The PDK used here is IHP SG13G2 with a modified .lib file: the timing, capacitance and power values were changed, while the .lef, .gds and wire RC files are unchanged. All results below are for the modified .lib, and differ from what the original PDK gives.

## config.mk

```make
export PLATFORM = ihp-sg13g2
export DESIGN_NAME = status_led_ctrl
export DESIGN_NICKNAME = d
export VERILOG_FILES = /design/src/rtl/status_led_ctrl.sv
export SDC_FILE = /design/constraint.sdc
export NUM_CORES = 1
export LEC_CHECK = 0
export BUFFER_PORTS_ARGS = -buffer_cell sg13g2_buf_4
export CAP_MARGIN = 10
export CELL_PAD_IN_SITES_DETAIL_PLACEMENT = 1
export CELL_PAD_IN_SITES_GLOBAL_PLACEMENT = 1
export CORE_ASPECT_RATIO = 0.9
export CORE_UTILIZATION = 25
export DETAILED_ROUTE_END_ITERATION = 6
export GPL_TIMING_DRIVEN = 1
export HOLD_SLACK_MARGIN = 0.15
export LIB_FILES = /design/modified/sg13g2_stdcell_typ_1p20V_25C.lib
export PLACE_DENSITY = 0.48
export REMOVE_ABC_BUFFERS = 1
export SETUP_SLACK_MARGIN = 0.2
export SYNTH_ARGS = -nofsm -noshare
export SYNTH_HDL_FRONTEND = slang
export SYNTH_SLANG_ARGS = --single-unit
```

## constraint.sdc

```tcl
create_clock -name CLK -period 1.3 [get_ports CLK]
set_input_delay 0.065 -clock CLK [delete_from_list [all_inputs] [get_ports CLK]]
set_output_delay 0.065 -clock CLK [all_outputs]
set_load 0.1 [all_outputs]
```

## src/rtl/status_led_ctrl.sv

```systemverilog
// Multi-channel status LED driver: OFF / INSTANT / STRETCH / BLINK per channel, shared blink phase.
// Optional per-channel rising-edge event counters are enabled by defining STATUS_LED_EVENT_COUNT_EN.
module status_led_ctrl #(
  parameter int NUM_CH      = 4,
  parameter int HOLD_CYCLES = 50_000_000,
  parameter int BLINK_DIV   = 12_500_000,
  parameter int CNT_W       = 8
) (
  input  logic                    CLK,
  input  logic                    RESET,
  input  logic [NUM_CH-1:0]       EVENT,
  input  logic [2*NUM_CH-1:0]     MODE,
  input  logic                    CLEAR,
  output logic [NUM_CH-1:0]       LED,
  output logic [NUM_CH-1:0]       ACTIVE,
  output logic [NUM_CH*CNT_W-1:0] EVT_COUNT
);

  localparam int TMR_W = $clog2(HOLD_CYCLES + 1);
  localparam int DIV_W = $clog2(BLINK_DIV + 1);
  localparam logic [TMR_W-1:0] HOLD_LOAD = TMR_W'(HOLD_CYCLES - 1);
  localparam logic [DIV_W-1:0] DIV_LAST  = DIV_W'(BLINK_DIV - 1);

  typedef enum logic [1:0] {
    MODE_OFF     = 2'b00,
    MODE_INSTANT = 2'b01,
    MODE_STRETCH = 2'b10,
    MODE_BLINK   = 2'b11
  } mode_e;

  logic [DIV_W-1:0] r_div;
  logic             r_phase;
  logic             w_phase_next;

  assign w_phase_next = (r_div == DIV_LAST) ? ~r_phase : r_phase;

  always_ff @(posedge CLK) begin
    if (RESET) begin
      r_div   <= '0;
      r_phase <= 1'b1;
    end else begin
      r_div   <= (r_div == DIV_LAST) ? '0 : r_div + 1'b1;
      r_phase <= w_phase_next;
    end
  end

  genvar gi;
  generate
    for (gi = 0; gi < NUM_CH; gi++) begin : g_ch
      mode_e            w_mode;
      logic [TMR_W-1:0] r_timer;
      logic [TMR_W-1:0] w_timer_next;
      logic             w_active_next;
      logic             w_led_next;
      logic             r_led;
      logic             r_active;

      assign w_mode = mode_e'(MODE[2*gi +: 2]);

      // BLINK uses the next-cycle phase so the registered LED lines up with the phase register.
      always_comb begin
        w_timer_next  = '0;
        w_active_next = 1'b0;
        w_led_next    = 1'b0;
        case (w_mode)
          MODE_INSTANT: w_led_next = EVENT[gi];
          MODE_STRETCH, MODE_BLINK: begin
            if (EVENT[gi]) begin
              w_timer_next  = HOLD_LOAD;
              w_active_next = 1'b1;
            end else if (r_timer != '0) begin
              w_timer_next  = r_timer - 1'b1;
              w_active_next = 1'b1;
            end
            w_led_next = (w_mode == MODE_BLINK) ? (w_active_next & w_phase_next)
                                                : w_active_next;
          end
          default: ;
        endcase
      end

      always_ff @(posedge CLK) begin
        if (RESET) begin
          r_timer  <= '0;
          r_led    <= 1'b0;
          r_active <= 1'b0;
        end else begin
          r_timer  <= w_timer_next;
          r_led    <= w_led_next;
          r_active <= w_active_next;
        end
      end

      assign LED[gi]    = r_led;
      assign ACTIVE[gi] = r_active;
    end
  endgenerate

`ifdef STATUS_LED_EVENT_COUNT_EN
  logic [NUM_CH-1:0] r_event_prev;

  always_ff @(posedge CLK) begin
    if (RESET) r_event_prev <= '0;
    else       r_event_prev <= EVENT;
  end

  generate
    for (gi = 0; gi < NUM_CH; gi++) begin : g_cnt
      logic [CNT_W-1:0] r_cnt;

      // CLEAR wins over a coincident rising edge; the count saturates instead of wrapping.
      always_ff @(posedge CLK) begin
        if (RESET || CLEAR) begin
          r_cnt <= '0;
        end else if (EVENT[gi] && !r_event_prev[gi] && (r_cnt != {CNT_W{1'b1}})) begin
          r_cnt <= r_cnt + 1'b1;
        end
      end

      assign EVT_COUNT[gi*CNT_W +: CNT_W] = r_cnt;
    end
  endgenerate
`else
  logic w_unused_clear;
  assign w_unused_clear = CLEAR;
  assign EVT_COUNT      = '0;
`endif

endmodule
```

## ihp-sg13g2_excerpts/config.mk

```make
# Some lines of ihp-sg13g2/config.mk
# The design's config.mk overrides what is set with ?=.
export DONT_USE_CELLS += \
sg13g2_lgcp_1 \
sg13g2_sighold \
sg13g2_slgcp_1 \
sg13g2_dfrbp_2
export MIN_ROUTING_LAYER    ?= Metal2
export MAX_ROUTING_LAYER    ?= Metal5
```

## ihp-sg13g2_excerpts/tech.lef

```lef
# Some lines of ihp-sg13g2/lef/sg13g2_tech.lef
LAYER Metal1
  TYPE ROUTING ;
  DIRECTION HORIZONTAL ;
  PITCH 0.42 ;
  WIDTH 0.16 ;
END Metal1
LAYER Metal2
  TYPE ROUTING ;
  DIRECTION VERTICAL ;
  PITCH 0.48 ;
  WIDTH 0.20 ;
END Metal2
LAYER Metal3
  TYPE ROUTING ;
  DIRECTION HORIZONTAL ;
  PITCH 0.42 ;
  WIDTH 0.20 ;
END Metal3
LAYER Metal4
  TYPE ROUTING ;
  DIRECTION VERTICAL ;
  PITCH 0.48 ;
  WIDTH 0.20 ;
END Metal4
LAYER Metal5
  TYPE ROUTING ;
  DIRECTION HORIZONTAL ;
  PITCH 0.42 ;
  WIDTH 0.20 ;
END Metal5
# Some lines of ihp-sg13g2/lef/sg13g2_stdcell.lef
SITE CoreSite
  CLASS CORE ;
  SIZE 0.48 BY 3.78 ;
END CoreSite
```

## ihp-sg13g2_excerpts/setRC.tcl

```tcl
# Some lines of ihp-sg13g2/setRC.tcl
# kohm/um and pF/um, for estimates until the routed wires are extracted.
set_layer_rc -layer Metal2 -resistance 2.53519E-03 -capacitance 1.69121E-04
set_layer_rc -layer Metal3 -resistance 1.54329E-03 -capacitance 1.82832E-04
set_layer_rc -layer Metal4 -resistance 6.31424E-04 -capacitance 1.66454E-04
set_layer_rc -layer Metal5 -resistance 6.84051E-04 -capacitance 8.57431E-05
set_wire_rc -signal -resistance 2.07259E-03 -capacitance 1.73072E-04
set_wire_rc -clock -resistance 2.48603E-03 -capacitance 1.44812E-04
```

## ihp-sg13g2_excerpts/modified/cells.lib

```liberty
/* modified .lib: these are not the original PDK's values */
/* Excerpt of the modified library that the flow read. It holds, for a selection of cell families,
   the type with the most total area after synthesis. It also covers part of the worst setup path
   after synthesis. Some of that path's arcs have their delay table, with only the index points near
   the path's slews and loads. Where several tables fit an arc's edges, the slowest sets its delay;
   tables that set no delay on this path are left out. The other tables are samples, cut to their
   first index points. Other cells, attributes and tables are omitted. */
/* /design/modified/sg13g2_stdcell_typ_1p20V_25C.lib (modified) */
library (sg13g2_stdcell_typ_1p20V_25C) {
  delay_model : table_lookup;
  capacitive_load_unit (1,pf);
  leakage_power_unit : "1pW";
  time_unit : "1ns";
  voltage_unit : "1V";
  input_threshold_pct_fall : 50;
  input_threshold_pct_rise : 50;
  nom_voltage : 1.2;
  output_threshold_pct_fall : 50;
  output_threshold_pct_rise : 50;
  slew_lower_threshold_pct_fall : 20;
  slew_lower_threshold_pct_rise : 20;
  slew_upper_threshold_pct_fall : 80;
  slew_upper_threshold_pct_rise : 80;
  power_lut_template (POWER_7x7ds1) {
    variable_1 : input_transition_time;
    variable_2 : total_output_net_capacitance;
  }
  lu_table_template (TIMING_DELAY_7x7ds1) {
    variable_1 : input_net_transition;
    variable_2 : total_output_net_capacitance;
  }
  power_lut_template (passive_POWER_7x1ds1) {
    variable_1 : input_transition_time;
  }
  cell (sg13g2_a21oi_1) {
    area : 9.072;
    cell_leakage_power : 75.5548;
    pin (Y) {
      direction : "output";
      function : "!((A1*A2)+B1)";
      max_capacitance : 0.3;
      internal_power () {
        related_pin : "B1";
        rise_power (POWER_7x7ds1) {
          index_1 ("0.0186, 0.0966");
          index_2 ("0.001, 0.0234, 0.039");
          values ( \
            "0.00222683, 0.00267113, 0.00263014", \
            "0.0021678, 0.00242401, 0.0024717" \
          );
        }
      }
    }
    pin (A1) {
      direction : "input";
      capacitance : 0.00235086;
    }
    pin (A2) {
      direction : "input";
      capacitance : 0.0023786;
    }
    pin (B1) {
      direction : "input";
      capacitance : 0.00224507;
    }
  }
  cell (sg13g2_a21oi_2) {
    area : 14.5152;
    pin (Y) {
      direction : "output";
      function : "!((A1*A2)+B1)";
      max_capacitance : 0.6;
      timing () {
        related_pin : "B1";
        timing_sense : negative_unate;
        timing_type : combinational;
        when : "(A1 * !A2)";
        cell_fall (TIMING_DELAY_7x7ds1) {
          index_1 ("0.0186, 0.0966, 0.174");
          index_2 ("0.001, 0.0468, 0.078");
          values ( \
            "0.0194394, 0.0716925, 0.105263", \
            "0.0382785, 0.116388, 0.152889", \
            "0.0483001, 0.149751, 0.192668" \
          );
        }
      }
    }
    pin (A1) {
      direction : "input";
      capacitance : 0.00453417;
    }
    pin (A2) {
      direction : "input";
      capacitance : 0.00474262;
    }
    pin (B1) {
      direction : "input";
      capacitance : 0.00439929;
    }
  }
  cell (sg13g2_and2_1) {
    area : 9.072;
    cell_leakage_power : 132.106;
    pin (X) {
      direction : "output";
      function : "(A*B)";
      max_capacitance : 0.3;
      timing () {
        related_pin : "A";
        timing_sense : positive_unate;
        timing_type : combinational;
        cell_rise (TIMING_DELAY_7x7ds1) {
          index_1 ("0.0186, 0.0966");
          index_2 ("0.001, 0.0234");
          values ( \
            "0.0351377, 0.0715935", \
            "0.0521982, 0.0891699" \
          );
        }
      }
    }
    pin (A) {
      direction : "input";
      capacitance : 0.00261884;
    }
    pin (B) {
      direction : "input";
      capacitance : 0.0026122;
    }
  }
  cell (sg13g2_buf_1) {
    area : 7.2576;
    cell_leakage_power : 83.8409;
    pin (X) {
      direction : "output";
      function : "A";
      max_capacitance : 0.3;
    }
    pin (A) {
      direction : "input";
      capacitance : 0.00224076;
    }
  }
  cell (sg13g2_buf_4) {
    area : 14.5152;
    pin (X) {
      direction : "output";
      function : "A";
      max_capacitance : 1.2;
      timing () {
        related_pin : "A";
        timing_sense : positive_unate;
        timing_type : combinational;
        cell_fall (TIMING_DELAY_7x7ds1) {
          index_1 ("0.0186, 0.0966, 0.174");
          index_2 ("0.001, 0.0936");
          values ( \
            "0.040589, 0.0823199", \
            "0.0648993, 0.107286", \
            "0.0809413, 0.124684" \
          );
        }
      }
    }
    pin (A) {
      direction : "input";
      capacitance : 0.00366513;
    }
  }
  cell (sg13g2_dfrbpq_1) {
    area : 48.9888;
    cell_leakage_power : 454.359;
    pin (Q) {
      direction : "output";
      function : "IQ";
      max_capacitance : 0.3;
      timing () {
        related_pin : "CLK";
        timing_sense : non_unate;
        timing_type : rising_edge;
        cell_fall (TIMING_DELAY_7x7ds1) {
          index_1 ("0.0186, 0.0966, 0.174");
          index_2 ("0.001, 0.0234");
          values ( \
            "0.132685, 0.179841", \
            "0.165029, 0.212294", \
            "0.186772, 0.234012" \
          );
        }
      }
    }
    pin (CLK) {
      direction : "input";
      capacitance : 0.00315744;
      internal_power () {
        rise_power (passive_POWER_7x1ds1) {
          index_1 ("0.0186, 0.0966");
          values ( \
            "0.00695948, 0.00671611" \
          );
        }
      }
    }
    pin (D) {
      direction : "input";
      capacitance : 0.00161837;
    }
    pin (RESET_B) {
      direction : "input";
      capacitance : 0.00579879;
    }
    ff (IQ,IQN) {
      clear : "RESET_B'";
      clocked_on : "CLK";
      next_state : "D";
    }
  }
  cell (sg13g2_inv_1) {
    area : 5.4432;
    cell_leakage_power : 36.5419;
    pin (Y) {
      direction : "output";
      function : "!(A)";
      max_capacitance : 0.3;
      timing () {
        related_pin : "A";
        timing_sense : negative_unate;
        timing_type : combinational;
        cell_rise (TIMING_DELAY_7x7ds1) {
          index_1 ("0.0186, 0.0966");
          index_2 ("0.001, 0.0234, 0.039");
          values ( \
            "0.010488, 0.0432974, 0.0653499", \
            "0.020315, 0.0649633, 0.0878944" \
          );
        }
      }
    }
    pin (A) {
      direction : "input";
      capacitance : 0.00232263;
    }
  }
  cell (sg13g2_mux2_1) {
    area : 18.144;
    cell_leakage_power : 236.485;
    pin (X) {
      direction : "output";
      function : "(!S*A0)+(S*A1)";
      max_capacitance : 0.3;
      timing () {
        related_pin : "A0";
        timing_sense : positive_unate;
        timing_type : combinational;
        cell_rise (TIMING_DELAY_7x7ds1) {
          index_1 ("0.0186, 0.0966");
          index_2 ("0.001, 0.0234, 0.039");
          values ( \
            "0.0598771, 0.1134, 0.147043", \
            "0.0867929, 0.140568, 0.174284" \
          );
        }
      }
    }
    pin (A0) {
      direction : "input";
      capacitance : 0.00311422;
    }
    pin (A1) {
      direction : "input";
      capacitance : 0.00323076;
    }
    pin (S) {
      direction : "input";
      capacitance : 0.00565635;
    }
  }
  cell (sg13g2_nand3_1) {
    area : 9.072;
    cell_leakage_power : 74.1071;
    pin (Y) {
      direction : "output";
      function : "!(A*B*C)";
      max_capacitance : 0.3;
    }
    pin (A) {
      direction : "input";
      capacitance : 0.00259179;
    }
    pin (B) {
      direction : "input";
      capacitance : 0.00270854;
    }
    pin (C) {
      direction : "input";
      capacitance : 0.00268125;
    }
  }
  cell (sg13g2_nand4_1) {
    area : 10.8864;
    pin (Y) {
      direction : "output";
      function : "!(A*B*C*D)";
      max_capacitance : 0.3;
      timing () {
        related_pin : "A";
        timing_sense : negative_unate;
        timing_type : combinational;
        cell_fall (TIMING_DELAY_7x7ds1) {
          index_1 ("0.0186, 0.0966");
          index_2 ("0.001, 0.0234");
          values ( \
            "0.0337139, 0.139364", \
            "0.0491374, 0.159006" \
          );
        }
      }
    }
    pin (A) {
      direction : "input";
      capacitance : 0.00258393;
    }
    pin (B) {
      direction : "input";
      capacitance : 0.00270931;
    }
    pin (C) {
      direction : "input";
      capacitance : 0.00272616;
    }
    pin (D) {
      direction : "input";
      capacitance : 0.00269941;
    }
  }
  cell (sg13g2_nor2_1) {
    area : 7.2576;
    cell_leakage_power : 82.0943;
    pin (Y) {
      direction : "output";
      function : "!(A+B)";
      max_capacitance : 0.3;
    }
    pin (A) {
      direction : "input";
      capacitance : 0.00343597;
    }
    pin (B) {
      direction : "input";
      capacitance : 0.00329854;
    }
  }
  cell (sg13g2_nor4_2) {
    area : 21.7728;
    pin (Y) {
      direction : "output";
      function : "!(A+B+C+D)";
      max_capacitance : 0.6;
      timing () {
        related_pin : "A";
        timing_sense : negative_unate;
        timing_type : combinational;
        cell_rise (TIMING_DELAY_7x7ds1) {
          index_1 ("0.0186, 0.0966, 0.174");
          index_2 ("0.001, 0.0468");
          values ( \
            "0.0600502, 0.208502", \
            "0.0737964, 0.222545", \
            "0.0827896, 0.233093" \
          );
        }
      }
    }
    pin (A) {
      direction : "input";
      capacitance : 0.00650753;
    }
    pin (B) {
      direction : "input";
      capacitance : 0.00646039;
    }
    pin (C) {
      direction : "input";
      capacitance : 0.00640943;
    }
    pin (D) {
      direction : "input";
      capacitance : 0.00625339;
    }
  }
  cell (sg13g2_o21ai_1) {
    area : 9.072;
    cell_leakage_power : 83.5824;
    pin (Y) {
      direction : "output";
      function : "!((A1+A2)*B1)";
      max_capacitance : 0.3;
      timing () {
        related_pin : "A2";
        timing_sense : negative_unate;
        timing_type : combinational;
        cell_rise (TIMING_DELAY_7x7ds1) {
          index_1 ("0.0186, 0.0966, 0.174");
          index_2 ("0.001, 0.0234");
          values ( \
            "0.0502961, 0.186073", \
            "0.0755918, 0.216713", \
            "0.0933461, 0.246644" \
          );
        }
      }
    }
    pin (A1) {
      direction : "input";
      capacitance : 0.00300068;
    }
    pin (A2) {
      direction : "input";
      capacitance : 0.00297313;
    }
    pin (B1) {
      direction : "input";
      capacitance : 0.00285657;
    }
  }
  cell (sg13g2_or4_1) {
    area : 14.5152;
    cell_leakage_power : 127.832;
    pin (X) {
      direction : "output";
      function : "(A+B+C+D)";
      max_capacitance : 0.3;
      timing () {
        related_pin : "B";
        timing_sense : positive_unate;
        timing_type : combinational;
        cell_fall (TIMING_DELAY_7x7ds1) {
          index_1 ("0.0186, 0.0966, 0.174, 0.3294");
          index_2 ("0.001, 0.0234");
          values ( \
            "0.123301, 0.182415", \
            "0.141339, 0.20056", \
            "0.154807, 0.214443", \
            "0.175703, 0.237342" \
          );
        }
      }
    }
    pin (A) {
      direction : "input";
      capacitance : 0.00269136;
    }
    pin (B) {
      direction : "input";
      capacitance : 0.00259704;
    }
    pin (C) {
      direction : "input";
      capacitance : 0.00256297;
    }
    pin (D) {
      direction : "input";
      capacitance : 0.00247758;
    }
  }
  cell (sg13g2_tiehi) {
    area : 7.2576;
    cell_leakage_power : 42.3883;
    pin (L_HI) {
      direction : "output";
      function : "1";
    }
  }
  cell (sg13g2_xor2_1) {
    area : 14.5152;
    cell_leakage_power : 157.094;
    pin (X) {
      direction : "output";
      function : "(A^B)";
      max_capacitance : 0.3;
      timing () {
        related_pin : "A";
        timing_sense : non_unate;
        timing_type : combinational;
        cell_rise (TIMING_DELAY_7x7ds1) {
          index_1 ("0.0186, 0.0966");
          index_2 ("0.001, 0.0234, 0.039");
          values ( \
            "0.0393466, 0.127747, 0.188292", \
            "0.0585175, 0.149924, 0.210666" \
          );
        }
      }
      internal_power () {
        related_pin : "B";
        rise_power (POWER_7x7ds1) {
          index_1 ("0.0186, 0.0966, 0.174");
          index_2 ("0.001, 0.0234, 0.039");
          values ( \
            "0.00482401, 0.00453976, 0.00439281", \
            "0.00435092, 0.00431324, 0.00421829", \
            "0.00424526, 0.00425964, 0.00418996" \
          );
        }
      }
    }
    pin (A) {
      direction : "input";
      capacitance : 0.00471112;
    }
    pin (B) {
      direction : "input";
      capacitance : 0.0042112;
    }
  }
}
```

# results with the modified .lib
-- Word-level counts from Yosys, hierarchy flattened
Index checks and enable logic that the tools add are counted.
- input bits: 15
- output and inout port bits: 40
- word-level logic and storage cells: 95
- bits in registers: 137
- mux-type cells: 29
- add/sub/neg operators: 5
- equal/unequal tests: 13
- reductions and logical operators: 17
- bitwise operators: 13
- operators with widths (operator ; number):
    26-bit 2-to-1 mux ; 8
    26-bit nonzero test ; 4
    26-bit by 1-bit subtractor with 26-bit output (second input constant) ; 4
    24-bit by 1-bit adder with 24-bit output (second input constant) ; 1
    24-bit == test (second input constant) ; 1
    2-bit OR reduction ; 9
    1-bit 2-to-1 mux ; 17
    2-bit == test (second input constant) ; 8
    4-bit OR reduction ; 4
    1-bit NOT ; 9
    2-bit by 1-bit == test with 1-bit output (second input constant) ; 4
    1-bit one-hot mux with 2 select lines ; 4
    1-bit AND ; 4

-- Depth between registers and ports, before layout
- word-level depth: 7
- mapped depth: 9
- mapped depth without buffers: 5

-- Worst setup path after synthesis
No wires, ideal clock.
- kind: register to register
- start: reg g_ch[2].r_timer[7]
- end: reg g_ch[2].r_timer[13]
- required time: 1.194 ns
- stages on the path, launching flop included: 8
- library setup time: 0.106 ns
- path slack: 0.447 ns
- path buffers: 2
- arrival time: 0.747 ns
- cell sequence: dfrbpq_1 > nor4_2 > nand4_1 > or4_1 > buf_4 > o21ai_1 > buf_4 > a21oi_2
- word-level cells in the longest chain between the ends: 3
- elaborated cells between the ends (all ways): 4
- classes of those cells: add/sub: 1; mux: 2; reduce/logical: 1
- RTL lines (item ; RTL line ; RTL):
    from (decl) ; 51 ; logic [TMR_W-1:0] r_timer;
    from (signal assigned) ; 88 ; r_timer <= w_timer_next;
    26-bit by 1-bit subtractor with 26-bit output or 26-bit nonzero test (tied branches) ; 72, 71 ;
    26-bit 2-to-1 mux (*) ; 71 ; end else if (r_timer != '0) begin
    26-bit 2-to-1 mux (*) ; 68 ; if (EVENT[gi]) begin
Every way passes the cells marked *; elsewhere a longest branch is shown, timed or not.
A chain may end at the register's enable or synchronous reset.

-- Worst setup path in the final report
- start: reg g_ch[2].r_timer[7]
- end: reg g_ch[2].r_timer[25]
Same word-level chain as after synthesis.

-- The excerpt's cells in the synthesized netlist
- instances and area (cell ; number ; area (um^2)):
    dfrbpq_1 ; 137 ; 6711.5
    a21oi_1 ; 84 ; 762.0
    xor2_1 ; 42 ; 609.6
    nor2_1 ; 65 ; 471.7
    o21ai_1 ; 51 ; 462.7
    buf_1 ; 58 ; 420.9
    nand3_1 ; 24 ; 217.7
    or4_1 ; 14 ; 203.2
    nand4_1 ; 15 ; 163.3
    and2_1 ; 14 ; 127.0
    inv_1 ; 20 ; 108.9
    a21oi_2 ; 7 ; 101.6
    nor4_2 ; 3 ; 65.3
    mux2_1 ; 3 ; 54.4
    buf_4 ; 3 ; 43.5
    tiehi ; 1 ; 7.3
    types not in the excerpt (16) ; 184 ; 1999.4
    total ; 725 ; 12530.2

-- Slew, load and delay along the worst setup path after synthesis
No wires, ideal clock.
- kind: register to register
- launch clock arrival: 0.0000 ns
- arcs (cell ; pins ; edges ; input slew (ns) ; load (pF) ; arc delay (ns) ; output arrival (ns)):
    dfrbpq_1 ; CLK to Q ; rise to fall ; 0.0000 ; 0.0168 ; 0.1583 ; 0.1583
    nor4_2 ; A to Y ; fall to rise ; 0.0515 ; 0.0133 ; 0.1057 ; 0.2640
    nand4_1 ; A to Y ; rise to fall ; 0.0935 ; 0.0127 ; 0.1060 ; 0.3700
    or4_1 ; B to X ; fall to fall ; 0.1054 ; 0.0035 ; 0.1495 ; 0.5195
    buf_4 ; A to X ; fall to fall ; 0.0298 ; 0.0256 ; 0.0552 ; 0.5747
    o21ai_1 ; A2 to Y ; fall to rise ; 0.0225 ; 0.0038 ; 0.0687 ; 0.6434
    buf_4 ; A to X ; rise to rise ; 0.0644 ; 0.0339 ; 0.0796 ; 0.7230
    a21oi_2 ; B1 to Y ; rise to fall ; 0.0337 ; 0.0016 ; 0.0239 ; 0.7469
- arrival time: 0.7469 ns
- required time: 1.1938 ns
- path slack: 0.4469 ns

# results with the modified .lib
==> results.yml <==
global_routing:
  overflow: 0
  grt_pass1_wl_um: 34100
  grt_start_max_net_pins: 17
  track_usage_pct: 4.20
  grt_pass1_vias: 5720
  antenna_found_initial: 0
placement:
  placed_cells_incl_taps: 875
  io_buffers: 21
  gp_congestion: 0.456
  dp_hpwl_um: 14900
  dpl_cell_area_um2: 13700
floorplan:
  die_x_um: 271
  rows: 55
  core_um2: 49000
  dieHeight_um: 247
  tap_cells: 0
  ios: 55
  start_util_pct: 25.6
  dieArea_um2: 67000
yosys:
  synth_cells: 725
  synth_area_um2: 12500
  ys_types: 32
  syn_avg_cell_area_um2: 17.3
  yosysSeqAreaShare_pct: 53.6
  synth_top_area_share_pct: 53.6
  yosysWarnings: 1
  ys_seq_elements: 137
  synth.area.top_cells: "dfrbpq_1, a21oi_1, xor2_1"
  yosysTopAreaCell: "dfrbpq_1"
  synth-main-ff-cell: "dfrbpq_1"
timing:
  fin_crit_sh_pct: 77.7
  maxSlewViolCount: 0
  max_freq_ghz: 0.990
  period_minus_slack_ns: 1.01
  setup_tns_ns: 0
  rsz0062_at_grt: "false"
  fin_skew_ns: 0.00422
  finalHoldViolCount: 0
  holdWs_ns: 0.217
  drv_fanout: 1
  tightestPinTransition_ns: 0.268
  setup_violations: 0
  relSlewSlack_pct: 89.3
drt:
  drt-total-wl_um: 20700
  drc_errors: 0
  viasPerCell: 5.24
  ant_nets: 0
  drt_iter0_markers: 149
  wl_per_cell_um: 21.6
  first_pass_iters: 4
  num_vias: 5020
pwr:
  pwr-share-comb_pct: 11.1
  irDropWorstVdd_v: 0.0108
  netSwitchingFraction_pct: 26.2
  power_mw: 9.25
  internal_power_mw: 6.83
  sequentialPowerShare_pct: 41.7
  p_switching_mw: 2.42
  power.share.clock_pct: 47.2
  p_per_area_nw_per_um2: 587
  leakagePower_nw: 1540
hold_path:
  min_path_type: "primary input to flip-flop"
flow_run:
  cap_violations: 0
finish:
  stdcell_area_um2: 15800
  area_growth_pct: 25.8
  antenna_cells: 0
  final_nets: 966
  fin_cells: 958
  drive_gt1_share_pct: 10.6
clocking:
  path_clk_slew_ns: 0.02
  cts_root_buf: "buf_8"
  cts_tree: "built"
  cts_made_buffers: 49
  htreeDepth: 5
  insertion_delay_ns: 0.22
  clockBufferDepth: 3
  clock_sinks: 137
setup_path:
  cp-end-kind: "flip-flop"
  cp_max_fo: 5
  crit_top_cell: "nor4_2"
  critPathLaunchType: "flip-flop"
  cp.required_ns: 1.42
  path_class: "flip-flop to flip-flop"
  slowest_stage: "dlygate4sd3_1"
  crit_arrival_ns: 1.13
  path_cells: "nor4_2, nand4_1, nor4_2, a21oi_1, dlygate4sd3_1"
  cpPeakStageDelay_ns: 0.26
outcome:
  outcome: "finished with violations"
  violations: "fanout limit"
## worst paths after layout
path / end / start / cells past startpoint / slack, ns
worst max-delay path: g_ch[2].r_timer[25] / g_ch[2].r_timer[7] / 5 / 0.29
worst min-delay path: g_ch[0].r_timer[25] / EVENT[0] / 4 / 0.22
worst max register to register: g_ch[2].r_timer[25] / g_ch[2].r_timer[7] / 5 / 0.29
worst min register to register: r_div[0] / r_div[0] / 1 / 0.24
## Yosys cell counts (all sizes together), types with 20 or more instances
master    n
nand3    24
o21ai    51
xnor2    37
nor2b    20
inv      20
buf      72
xor2     42
nor3     26
dfrbpq  137
nor2     65
nand2    29
nor4     23
a21oi    91
## power groups by stage
stage	logic [mW]	clock network [mW]	registers [mW]
floorplan	0.720	0	3.90
finish	1.03	4.37	3.86
CTS	1.02	4.50	3.86
global placement	0.990	0	3.87
global route	1.16	4.71	3.87
detailed placement	0.985	0	3.88
## kinds of logic after synthesis
family	count (synthesis)	share of synthesized area [%]
AND/OR/NAND/NOR	268	20.4
AO/OA/AOI/OAI	144	10.8
flip-flops	137	53.6
buffers and inverters	92	5.60
XOR/XNOR	79	9.15
multiplexers	3	0.434
other	2	0.116
## cell type report
type	count	area (um2)
fillers	3452	33200
clock buffers	58	1630
inverters	20	109
tie cells	169	1230
repair buffers	80	933
multi-input cells	494	5150
flip-flops and latches	137	6710
## state kept, by name (all words and copies together) (netlist names)
signal         cells
r_div             24
r_phase            1
g_ch.r_timer     104
g_ch.r_led         4
g_ch.r_active      4
## through the flow
step | util [%] | setup WS (ns)
floorplan | - | 0.236
global placement | 28.0 | 0.231
detailed placement | 28.0 | 0.230
CTS | 32.0 | 0.218
global route | 32.2 | 0.176
finish | 32.2 | 0.290
## routing by layer
layer	GRT usage [%]	wire, um	vias to the layer above
Metal4	0	48	0
Metal2	9.36	10900	2153
Metal3	7.57	9780	8
Metal1	-	-	2859
Metal5	0	0	-
## cell usage in the layout (no fill, tap or decap)
cell and instances:
inv_1 20, dfrbpq_1 137, buf_2 5, nand4_1 15, nand2b_1 9, a21oi_1 84
xor2_1 42, tielo 32, buf_1 33, and4_1 6, nor2b_1 20, nand3b_1 5
a21o_1 1, mux2_1 3, buf_8 33, buf_4 30, nor4_2 7, nand2_1 29
o21ai_1 51, nand3_1 24, a21oi_2 7, nor3_1 22, dlygate4sd3_1 21, nor2_1 65
or3_1 9, nor3_2 4, a22oi_1 1, nor4_1 16, xnor2_1 37, tiehi 137
or2_1 9, and2_1 14, or4_1 14, buf_16 16
## critical path: cells and delay by family, from the launching register on
family | cells | cell delay (ns)
DFF | 1 | 0.17
buffers and inverters | 1 | 0.26
AOI/OAI and AO/OA | 1 | 0.08
and+or+nand+nor | 3 | 0.40
## timing repair
| item | in CTS | in global routing |
|---|---|---|
| setup buffers | 0 | 4 |
| hold endpoints to repair | 83 | 0 |
| resized for setup | 0 | 6 |
| endpoints found under the setup margin | 0 | 46 |
| hold buffers | 21 | 0 |
No activity file was read; power rests on OpenSTA's default activity.
